==> src/rtl/hlcp_pkg.sv <==
// rtl/hlcp_pkg.sv - shared types and constants for the HLCP ratio controller
package hlcp_pkg;

  localparam int HLCP_RATIO_W        = 6;
  localparam int HLCP_MAX_DIV_PERIOD = 1024;

  localparam logic [HLCP_RATIO_W-1:0] HLCP_RESET_RATIO = 6'd9;

  typedef enum logic [2:0] {
    IDLE,
    DRAIN,
    LOAD,
    SETTLE,
    ACK
  } hlcp_state_e;

  function automatic int hlcp_max(input int a, input int b);
    return (a > b) ? a : b;
  endfunction

endpackage

==> src/rtl/hlcp_ctrl_timer.sv <==
// rtl/hlcp_ctrl_timer.sv - loadable down-counter with zero flag
module hlcp_ctrl_timer #(
  parameter int W = 11
) (
  input  logic         sys_clk,
  input  logic         sys_resetb,
  input  logic         load,
  input  logic [W-1:0] load_val,
  input  logic         dec,
  output logic         zero
);

  logic [W-1:0] count_q;

  // Load wins over decrement; the count parks at zero rather than wrapping.
  always_ff @(posedge sys_clk or negedge sys_resetb) begin
    if (!sys_resetb) begin
      count_q <= '0;
    end else if (load) begin
      count_q <= load_val;
    end else if (dec && (count_q != '0)) begin
      count_q <= count_q - 1'b1;
    end
  end

  assign zero = (count_q == '0);

endmodule

==> src/rtl/hlcp_ratio_ctrl.sv <==
// rtl/hlcp_ratio_ctrl.sv - run-time ck_ratio change sequencer and clk_r strobe counter
import hlcp_pkg::*;

module hlcp_ratio_ctrl #(
  parameter logic [HLCP_RATIO_W-1:0] RESET_RATIO = HLCP_RESET_RATIO,
  parameter int                      DRAIN_TO    = 1024,
  parameter int                      SETTLE_CYC  = 2048,
  parameter bit                      ALLOW_DIV1  = 1'b0,
  parameter int                      CNT_W       = 16
) (
  input  logic                    sys_clk,
  input  logic                    sys_resetb,
  input  logic                    sw_en,
  input  logic                    cfg_req,
  input  logic [HLCP_RATIO_W-1:0] cfg_ratio,
  output logic                    cfg_ack,
  output logic                    cfg_err,
  input  logic                    core_busy,
  input  logic                    clk_r,
  output logic [HLCP_RATIO_W-1:0] ck_ratio,
  output logic                    core_en,
  output logic                    ctrl_busy,
  output logic [CNT_W-1:0]        tick_cnt
);

  localparam int TIMER_W = $clog2(hlcp_max(DRAIN_TO, SETTLE_CYC));

  hlcp_state_e state_q, state_d;

  logic               err_q;
  logic               err_set;
  logic               err_val;
  logic               tmr_load;
  logic [TIMER_W-1:0] tmr_load_val;
  logic               tmr_dec;
  logic               tmr_zero;

  logic                    core_en_d;
  logic                    ctrl_busy_d;
  logic                    cfg_ack_d;
  logic                    cfg_err_d;
  logic [HLCP_RATIO_W-1:0] ck_ratio_d;
  logic [CNT_W-1:0]        tick_cnt_d;

  hlcp_ctrl_timer #(
    .W (TIMER_W)
  ) u_timer (
    .sys_clk    (sys_clk),
    .sys_resetb (sys_resetb),
    .load       (tmr_load),
    .load_val   (tmr_load_val),
    .dec        (tmr_dec),
    .zero       (tmr_zero)
  );

  always_ff @(posedge sys_clk or negedge sys_resetb) begin
    if (!sys_resetb) begin
      state_q   <= IDLE;
      err_q     <= 1'b0;
      core_en   <= 1'b0;
      ctrl_busy <= 1'b0;
      cfg_ack   <= 1'b0;
      cfg_err   <= 1'b0;
      ck_ratio  <= RESET_RATIO;
      tick_cnt  <= '0;
    end else begin
      state_q   <= state_d;
      if (err_set) begin
        err_q <= err_val;
      end
      core_en   <= core_en_d;
      ctrl_busy <= ctrl_busy_d;
      cfg_ack   <= cfg_ack_d;
      cfg_err   <= cfg_err_d;
      ck_ratio  <= ck_ratio_d;
      tick_cnt  <= tick_cnt_d;
    end
  end

  always_comb begin
    state_d      = state_q;
    err_set      = 1'b0;
    err_val      = 1'b0;
    tmr_load     = 1'b0;
    tmr_load_val = '0;
    tmr_dec      = 1'b0;
    unique case (state_q)
      IDLE: begin
        if (cfg_req) begin
          if ((cfg_ratio == '0) && !ALLOW_DIV1) begin
            state_d = ACK;
            err_set = 1'b1;
            err_val = 1'b1;
          end else if (cfg_ratio == ck_ratio) begin
            state_d = ACK;
            err_set = 1'b1;
          end else begin
            state_d      = DRAIN;
            tmr_load     = 1'b1;
            tmr_load_val = TIMER_W'(DRAIN_TO - 1);
          end
        end
      end
      DRAIN: begin
        // A busy core on the zero-count edge aborts rather than loads.
        if (!core_busy) begin
          state_d = LOAD;
        end else if (tmr_zero) begin
          state_d = ACK;
          err_set = 1'b1;
          err_val = 1'b1;
        end else begin
          tmr_dec = 1'b1;
        end
      end
      LOAD: begin
        state_d      = SETTLE;
        tmr_load     = 1'b1;
        tmr_load_val = TIMER_W'(SETTLE_CYC - 1);
      end
      SETTLE: begin
        if (tmr_zero) begin
          state_d = ACK;
          err_set = 1'b1;
        end else begin
          tmr_dec = 1'b1;
        end
      end
      ACK: begin
        if (!cfg_req) begin
          state_d = IDLE;
        end
      end
      default: state_d = IDLE;
    endcase
  end

  // Output next-values derive from the current state, so every output lags it by one edge.
  always_comb begin
    core_en_d   = ((state_q == IDLE) || (state_q == ACK)) ? sw_en : 1'b0;
    ctrl_busy_d = (state_q == DRAIN) || (state_q == LOAD) || (state_q == SETTLE);
    cfg_ack_d   = (state_q == ACK) && cfg_req;
    cfg_err_d   = cfg_ack_d && err_q;
    ck_ratio_d  = (state_q == LOAD) ? cfg_ratio : ck_ratio;
    if (state_q == LOAD) begin
      tick_cnt_d = '0;
    end else if (clk_r && !(&tick_cnt)) begin
      tick_cnt_d = tick_cnt + 1'b1;
    end else begin
      tick_cnt_d = tick_cnt;
    end
  end

endmodule
==> config.mk <==
export PLATFORM = ihp-sg13g2
export DESIGN_NAME = hlcp_ratio_ctrl
export DESIGN_NICKNAME = d
export VERILOG_FILES = /design/src/rtl/hlcp_pkg.sv /design/src/rtl/hlcp_ctrl_timer.sv /design/src/rtl/hlcp_ratio_ctrl.sv
export SDC_FILE = /design/constraint.sdc
export NUM_CORES = 1
export LEC_CHECK = 0
export BUFFER_PORTS_ARGS = -buffer_cell sg13g2_buf_2
export CAP_MARGIN = 5
export CORE_ASPECT_RATIO = 0.9
export CORE_UTILIZATION = 50
export CTS_CLUSTER_DIAMETER = 100
export DETAILED_ROUTE_END_ITERATION = 7
export GPL_TIMING_DRIVEN = 0
export HOLD_SLACK_MARGIN = 0.02
export PLACE_DENSITY = 0.73
export SYNTH_ARGS = -nofsm -noshare
export SYNTH_HDL_FRONTEND = slang
export SYNTH_SLANG_ARGS = --single-unit
==> constraint.sdc <==
create_clock -name sys_clk -period 1.47 [get_ports sys_clk]
set_input_delay 0 -clock sys_clk [delete_from_list [all_inputs] [get_ports sys_clk]]
set_output_delay 0 -clock sys_clk [all_outputs]
set_load 0.005 [all_outputs]
==> results of run 1 <==
[area by class of cell]
type	instances	area (sq um)	area share
sequential	41	2010	0.418
multi-input combinational	172	1840	0.383
clock inverter	7	38.1	0.00793
inverter	15	81.6	0.0170
buffer	9	74.4	0.0155
timing repair buffer	66	631	0.131
clock buffer	9	131	0.0272
[registers in the layout, summed over array words and instances (netlist names)]
signal / cells
tick_cnt: 16
u_timer.count_q: 11
ck_ratio: 6
state_q: 3
cfg_ack: 1
cfg_err: 1
core_en: 1
ctrl_busy: 1
err_q: 1
[worst register-to-register path, stage by stage (launching register included)]
cell and delay [ns]:
dfrbpq_1 0.22, and3_1 0.13, buf_1 0.10, buf_1 0.18, nand3_1 0.23, nor3_1 0.17
mux2_1 0.19
[power by group through the flow]
stage | combinational [mW] | clock [mW] | sequential (mW)
5_1_grt | 0.728 | 0.557 | 1.97
2_1_floorplan | 0.388 | 0 | 1.93
4_1_cts | 0.643 | 0.508 | 1.94
3_3_place_gp | 0.591 | 0 | 1.95
6_report | 0.648 | 0.492 | 1.94
3_5_place_dp | 0.628 | 0 | 1.96
[layout by cell type, fill, tap and decap left out, types with 5 or more instances in the layout]
cell type and count:
nand3_1 9, buf_4 10, nor2_1 25, and4_1 5, buf_2 40, dfrbpq_1 41, dlygate4sd3_1 9, buf_1 25
nand4_1 8, o21ai_1 14, mux2_1 6, nand2_1 10, inv_1 22, nor3_1 7, and3_1 7, a21oi_1 19
a221oi_1 6, nor4_1 6, and2_1 13, or4_1 10
[final timing paths]
kind	startpoint	end	slack, ns
max	tick_cnt[1]	tick_cnt[12]	0.14
min	core_busy	state_q[1]	0.04
max reg2reg	tick_cnt[1]	tick_cnt[12]	0.14
min reg2reg	err_q	cfg_err	0.28
max in group asynchronous	sys_resetb	tick_cnt[12]	0.95
min in group asynchronous	sys_resetb	ck_ratio[3]	0.21
[through the flow]
stage / area (sq um) / cells
2_1_floorplan: 3990 / 237
3_5_place_dp: 4440 / 290
3_3_place_gp: 4320 / 274
4_1_cts: 4760 / 315
6_report: 4800 / 319
5_1_grt: 4800 / 319
[cells in the mapped netlist, drive strengths merged]
cell and n:
xor2 4, inv 15, nor3 9, nand2b 1, or4 10, nor2 25, buf 9, xnor2 3
a22oi 1, a21oi 19, o21ai 14, nor4 9, nand3 9, and2 13, and3 7, a221oi 6
nand4 8, or2 2, mux2 6, nor2b 5, nand2 10, or3 6, and4 5, dfrbpq 41
[what timing repair did]
item	in CTS	in global routing
setup buffers	0	4
endpoints found under the setup margin	0	15
hold endpoints to repair	10	0
gates resized for setup	0	3
hold buffers	9	0
[routing by layer]
metal   vias up  wire (um)  track usage
Metal1     1054          -            -
Metal5        -          0            0
Metal2      882       4000        0.173
Metal4        0        143            0
Metal3       24       3370        0.115
[cells by family after synthesis]
logic type / Yosys count / share of synthesized area
AO/OA/AOI/OAI: 40 / 0.0996
flip-flops: 41 / 0.504
multiplexers: 6 / 0.0273
XOR/XNOR: 7 / 0.0255
buffers and inverters: 24 / 0.0391
AND/OR/NAND/NOR: 119 / 0.305
==> run metrics, run 1 <==
status=finished, final reports clean; Worst path slowest cell=nand3_1; hold depth=4; clock root cell=buf_4; Fin Clk Skew=0.00503 ns; Mapped Nets=249; Max Fclk=753 MHz; DRC=0; final WL=7510 um; Worst slew margin=0.877; area grow syn2layout=20.4%; routed len/inst=between 20 and 25 um; pre-CTS setup slack=0.0376 ns; switching pwr=0.708 mW; post-synthesis register bit count=41; Setup crit end kind=register; combinational fraction of design power=0.210; Post-DP HPWL=about 5700 um; Crit path max-delay family=simple AND/OR/NAND/NOR gates; required time of the critical path=1.58 ns; die area=15500 sq um; area leader, netlist=dfrbpq_1; critical path depth=6; Cell variety after synth=29; Synth area leaders=dfrbpq_1, nor2_1, a21oi_1, or4_1, o21ai_1; Clock Sinks=41; worst-margin pin slew=0.309 ns; worst skew pair latency=roughly 0.23 ns; final hold vios=0; arrival time at the worst endpoint=1.44 ns; ant diodes=0; Total Routing Usage GR=0.0706; proportion of layout cells with a drive suffix above 1=0.182; 1st-pass router iterations=4; Final Critical Period=1.33 ns; number of max-cap violations=0; worst min path class=in2reg; Clock Power Share=0.159; post-route setup TNS=0 ns; Port-buffer cells=37; PwrDens=642 nW/um^2; vias per cell=6.14; worst path bufs/invs=2; initial core utilization=0.512; # IOs=38; Synth top area share=0.504; Slew Limit Fails=0; TritonCTS Buffers=9; Period Utilization, post-route=0.903; vias in the first global route=just under 2000; cell internal pwr=2.37 mW; Remaining Overflow, GRT=0; post-detailed-route count of antenna-violating nets=0; nets@finish=326; Final setup viols=0; cell count after synthesis=237; Power Total=3.08 mW; initial antenna violation count=0; Bufs on Longest Clock Path=2; Post-Syn Area per Cell=16.8 sq um; drt initial violations=98; CTS tree=built; Worst Slack Setup Final=0.142 ns; Die X-Extent=129 um; # Taps=0; CP max FO=8; WS Path Type=reg2reg; Cell Area, Synth=3990 sq um; first-pass GRT wire length=~12000 um; placer congestion estimate=0.482; worst-case reg-to-reg path depth=6; sw frac=0.230; CP cell instances=and3_1, buf_1, buf_1, nand3_1, nor3_1, mux2_1; filler cell count=417; pins over their fanout limit=0; CTS H-tree depth=3; Lkg Pwr=roughly 210 nW; WHS=0.0353 ns; Flop pwr share=0.630; core box area=7780 sq um; yosys warns=1; Rows=22; sequential area share after synthesis=0.504; final core occ=0.617; largest net degree at the start of global routing=9; unrepaired setup endpoints after global routing=no; Critical Path Most Common Cell=buf_1; Die Height=between 100 and 150 um; CP Launch Type=register; Worst path max stage delay=~0.23 ns; via count=1960; Worst VDD drop=0.00500 V; Worst-path clk slew=0.04 ns
(Power assumes the default switching activity.)
==> run 2, diff against run 1 <==
- CORE_ASPECT_RATIO: 0.9 -> 1.4
==> run 2 against run 1 <==
Against the previous run:
- cell count unchanged
- die area up 0.52%
- total power up 0.22%
- register-to-register slack worse by 0.02 ns
- wire length up 3.7%
- clock skew up 0.0013 ns
- sequential share of layout area down 0.16 points
- combinational power up 0.6%
- via count up 3.0%
- final area up 0.38%
- worst hold slack better by 0.069 ns
- critical path type is now in2reg
==> run metrics, run 2 (same netlist as run 1, synthesis figures left out) <==
first-pass GRT wire length=12400 um; Post-DP HPWL=around 5700 um; commonest non-fill, non-tap cell in the layout=dfrbpq_1; # IOs=38; via count=2019; most frequent cells in the layout=dfrbpq_1, buf_2, nor2_1, buf_1, inv_1; vias per cell=6.33; wire length on Metal2=4610 um; required time of the critical path=around 1.6 ns; initial core utilization=0.522; TritonCTS Buffers=9; worst skew pair latency=0.23 ns; worst-case reg-to-reg path depth=7; Metal3 Wirelength=2990 um; final hold vios=0; routed len/inst=24.4 um; Lkg Pwr=roughly 200 nW; number of max-cap violations=0; CP max FO=8; Worst-path clk slew=0.05 ns; WS Path Type=in2reg; pins over their fanout limit=0; Metal4 wire len=about 180 um; register-to-register setup slack=around 0.12 ns; R2R Path Start=state_q[2]; ant diodes=0; placer congestion estimate=0.529; final core occ=0.631; Bufs on Longest Clock Path=2; worst-margin pin slew=roughly 0.33 ns; arrival time at the worst endpoint=1.51 ns; PwrDens=641 nW/um^2; 1st-pass router iterations=4; post-detailed-route count of antenna-violating nets=0; Worst slew margin=0.868; core box area=7640 sq um; Die Height=141 um; Setup crit end kind=register; Slew Limit Fails=0; r2r endpoint=u_timer.count_q[9]; filler cell count=379; initial antenna violation count=0; nets@finish=326; Final setup viols=0; Period Utilization, post-route=0.950; clock root cell=buf_4; Total Routing Usage GR=0.0724; die area=15500 sq um; Final Critical Period=1.40 ns; largest net degree at the start of global routing=9; vias in the first global route=just over 2000; status=finished, final reports clean; Most flops, register=tick_cnt; final WL=7790 um; post-route setup TNS=0 ns; CTS H-tree depth=3; Clock Sinks=41; CTS tree=built; drt initial violations=108; Regs by FF count=tick_cnt: 16 flops, u_timer.count_q: 11 flops, ck_ratio: 6 flops; Fin Clk Skew=0.00638 ns; proportion of layout cells with a drive suffix above 1=0.182; area grow syn2layout=20.9%; unrepaired setup endpoints after global routing=no; DRC=0; Die X-Extent=110 um; # Taps=0; worst min path class=in2async; CP Launch Type=input pin; uppermost layer routed=Metal4; Worst VDD drop=around 0.0056 V; Max Fclk=716 MHz; Port-buffer cells=37; Remaining Overflow, GRT=0; max FFs per register=16; Rows=27
[run 2: area by class of cell]
class	instances	area, sq um	area share
inverters	15	81.6	0.0169
clock inverters	7	38.1	0.00790
plain buffers	9	74.4	0.0154
clock buffers	9	131	0.0271
flip-flops and latches	41	2010	0.417
multi-input cells	172	1850	0.384
repair buffers	66	639	0.132
[run 2: per-layer routing]
layer / global-route usage / vias up
Metal1: - / 1050
Metal2: 0.204 / 928
Metal3: 0.0994 / 41
Metal4: 0 / 0
Metal5: 0 / -
[run 2: metrics by stage]
stage / power (mW) / instance area [sq um] / hold slack, ns / cells / worst slack [ns]
CTS: 3.11 / 4780 / 0.0885 / 315 / 0.0406
finish: 3.09 / 4820 / 0.104 / 319 / 0.0734
detailed placement: 2.58 / 4430 / 0.150 / 289 / -0.00372
global placement: 2.55 / 4320 / 0.151 / 274 / 0.0983
global route: 3.26 / 4820 / 0.0881 / 319 / 0.00552
floorplan: 2.32 / 3990 / 0.0815 / 237 / 0.320
[run 2: critical path, stage by stage]
cell and delay [ns]:
dlygate4sd3_1 0.37, buf_2 0.10, xor2_1 0.11, nor4_2 0.21, a221oi_1 0.20, buf_2 0.13, buf_1 0.14, or4_1 0.23
[run 2: power breakdown]
part / switching [mW] / internal, mW
Combinational: 0.311 / 0.341
Sequential: 0.146 / 1.80
Clock: 0.257 / 0.239
Total: 0.714 / 2.38
[run 2: how the worst max path moves through the flow]
stage | startpoint | endpoint | slack (ns)
floorplan | tick_cnt[9] | tick_cnt[0] | 0.32
global placement | tick_cnt[9] | tick_cnt[0] | 0.1
finish | cfg_ratio[4] | u_timer.count_q[9] | 0.07
detailed placement | ck_ratio[4] | u_timer.count_q[9] | -0.004
global route | cfg_ratio[4] | u_timer.count_q[9] | 0.006
CTS | state_q[1] | ck_ratio[1] | 0.04
[run 2: timing repair]
action                                  in CTS  in global routing
pin swaps                                    0                  3
hold endpoints to repair                    11                  0
setup buffers                                0                  4
resized for setup                            1                  2
endpoints found under the setup margin       5                 13
hold buffers                                10                  0
cloned                                       0                  0
==> run 3, diff against run 2 <==
- ABC_AREA: not set -> 0
- SYNTH_HIERARCHICAL: not set -> 1
==> run 3 against run 2 <==
Against the previous run:
- register-to-register slack worse by 0.03 ns
- clock-buffer cell count unchanged
- clock power up 2%
- critical endpoint is now u_timer/count_q[7]
- largest power group unchanged
- critical path depth down 1
- final area up 1.2%
- via count down 1.7%
==> run metrics, run 3 <==
worst skew pair latency=0.23 ns; Bufs on Longest Clock Path=2; hold_sp=core_busy; post-route setup TNS=0 ns; final WL=7690 um; initial antenna violation count=0; Final Non-Filler Cells=326; commonest non-fill, non-tap cell in the layout=buf_2; arrival time at the worst endpoint=1.48 ns; status=finished, final reports clean; post-synthesis register bit count=41; Cell Area, Synth=3960 sq um; count leader, synth=dfrbpq_1; CP Launch Type=register; register-to-register setup slack=0.09 ns; initial core utilization=0.518; sequential area share after synthesis=0.507; Inst Count DP=290; final hold vios=0; placer congestion estimate=0.473; hold path endpoint=state_q[1]; # IOs=38; core box area=7640 sq um; proportion of layout cells with a drive suffix above 1=0.227; CTS H-tree depth=3; PwrDens=a little under 800 nW/um^2; via count=1985; Die X-Extent=110 um; Synth area leaders=dfrbpq_1, nor2_1, mux2_1, a21oi_1, and2_1; Lkg Pwr=about 200 nW; Port-buffer cells=37; Period Utilization, post-route=0.936; sequential cell area=2020 sq um; Worst slew margin=0.886; largest net degree at the start of global routing=9; Remaining Overflow, GRT=0; DRC=0; final core occ=0.638; Max Fclk=727 MHz; Post-Syn Area per Cell=16.6 sq um; cell count after synthesis=239; worst-margin pin slew=between 0.2 and 0.3 ns; nets@finish=333; CTS tree=built; routed len/inst=between 20 and 25 um; R2R Path Start=state_q[0]; Worst path max stage delay=0.23 ns; Clock Sinks=41; CP max FO=7; most frequent cells in the layout=buf_2, dfrbpq_1, nor2_1; ant diodes=0; Fin Clk Skew=0.00582 ns; Worst VDD drop=0.00511 V; drt initial violations=between 150 and 200; top cells by count, synth=dfrbpq_1, nor2_1, inv_1; Final setup viols=0; worst path bufs/invs=1; vias in the first global route=1957; Worst Slack Setup Final=0.0941 ns; pins over their fanout limit=0; Worst path slowest cell=dfrbpq_2; Main synth FF type=dfrbpq_1; Final Critical Period=1.38 ns; die area=15500 sq um; clock root cell=buf_4; placed inst area=4400 sq um; Most flops, register=tick_cnt; Cell variety after synth=32; number of max-cap violations=0; Post-DP HPWL=around 5600 um; Rows=27; worst-case reg-to-reg path depth=7; Setup crit end kind=register; Total Routing Usage GR=0.0738; Slew Limit Fails=0; Crit path max-delay family=simple AND/OR/NAND/NOR gates; Design Area, Final=4880 sq um; pre-CTS setup slack=-0.339 ns; 1st-pass router iterations=4; filler cell count=approximately 410; Regs by FF count=tick_cnt: 16 flops, u_timer/count_q: 11 flops, ck_ratio: 6 flops; post-detailed-route count of antenna-violating nets=0; Mapped Nets=251; Synth top area share=0.507; area grow syn2layout=23.2%; worst min path class=in2reg; TritonCTS Buffers=9; Worst-path clk slew=approximately 0.05 ns; multi-input logic area=1840 sq um; # Taps=0; WS Path Type=reg2reg; hold depth=4; area leader, netlist=dfrbpq_1; required time of the critical path=1.58 ns; vias per cell=6.09; first-pass GRT wire length=12500 um; max FFs per register=16; r2r endpoint=u_timer/count_q[7]; Die Height=140 um; yosys warns=4; CP cell instances=inv_2, nor3_2, nor2b_2, nor2b_2, and3_2, mux2_1, mux2_1
## run 3: how the worst max path moves through the flow
stage                                   from            endpoint  slack (ns)  cells past startpoint
final                             state_q[0]  u_timer/count_q[7]        0.09                      7
after global routing      u_timer/count_q[4]               err_q       -0.03                      7
after CTS                 u_timer/count_q[3]               err_q        0.01                      7
after detailed placement          state_q[2]  u_timer/count_q[4]       -0.34                     13
after global placement            state_q[2]  u_timer/count_q[4]       -0.32                      8
after floorplan                  ck_ratio[3]  u_timer/count_q[5]        0.04                      7
## run 3: area by class of cell
cell class | instances | area share
Buffer | 5 | 0.00855
Multi-Input combinational cell | 172 | 0.377
Sequential cell | 41 | 0.413
Timing Repair Buffer | 73 | 0.145
Inverter | 19 | 0.0219
Clock inverter | 7 | 0.00781
Clock buffer | 9 | 0.0268
## run 3: worst reg2reg max path, stage by stage, from the launching register on
cell and delay [ns]:
dfrbpq_2 0.23, inv_2 0.08, nor3_2 0.13, nor2b_2 0.15
nor2b_2 0.19, and3_2 0.20, mux2_1 0.16, mux2_1 0.12
## run 3: cells by family after synthesis
logic type / Yosys count / synth area share
muxes: 10 / 0.0458
buffers and inverters: 26 / 0.0399
xor gates and xnor gates: 9 / 0.0330
AOI/OAI and AO/OA: 43 / 0.112
and+or+nand+nor: 110 / 0.262
DFF: 41 / 0.507
## run 3: stage by stage
step	total power [mW]	hold WS, ns
after CTS	3.81	0.0341
after global routing	4.10	0.0688
after global placement	3.17	0.153
after floorplan	2.85	0.0722
after detailed placement	3.24	0.154
final	3.85	0.0723
## run 3: metal layers
| metal | vias to the layer above | part of all wire | wire length (um) | track usage |
|---|---|---|---|---|
| Metal1 | 1044 | - | - | - |
| Metal2 | 866 | 0.55 | 4240 | 0.213 |
| Metal3 | 75 | 0.40 | 3090 | 0.0976 |
| Metal4 | 0 | 0.047 | 359 | 0 |
| Metal5 | - | 0 | 0 | 0 |
## run 3: where the power goes
| group | internal [mW] | switching (mW) | total, mW |
|---|---|---|---|
| Clock | 0.239 | 0.265 | 0.505 |
| Sequential | 1.98 | 0.235 | 2.21 |
| Combinational | 0.567 | 0.564 | 1.13 |
## run 3: what timing repair did
| action | CTS | global route |
|---|---|---|
| gates cloned | 0 | 0 |
| setup buffers | 5 | 8 |
| endpoints found under the hold margin | 11 | 0 |
| hold buffers | 9 | 0 |
| pin swaps | 2 | 9 |
| gates resized for setup | 10 | 12 |
| endpoints found under the setup margin | 12 | 10 |
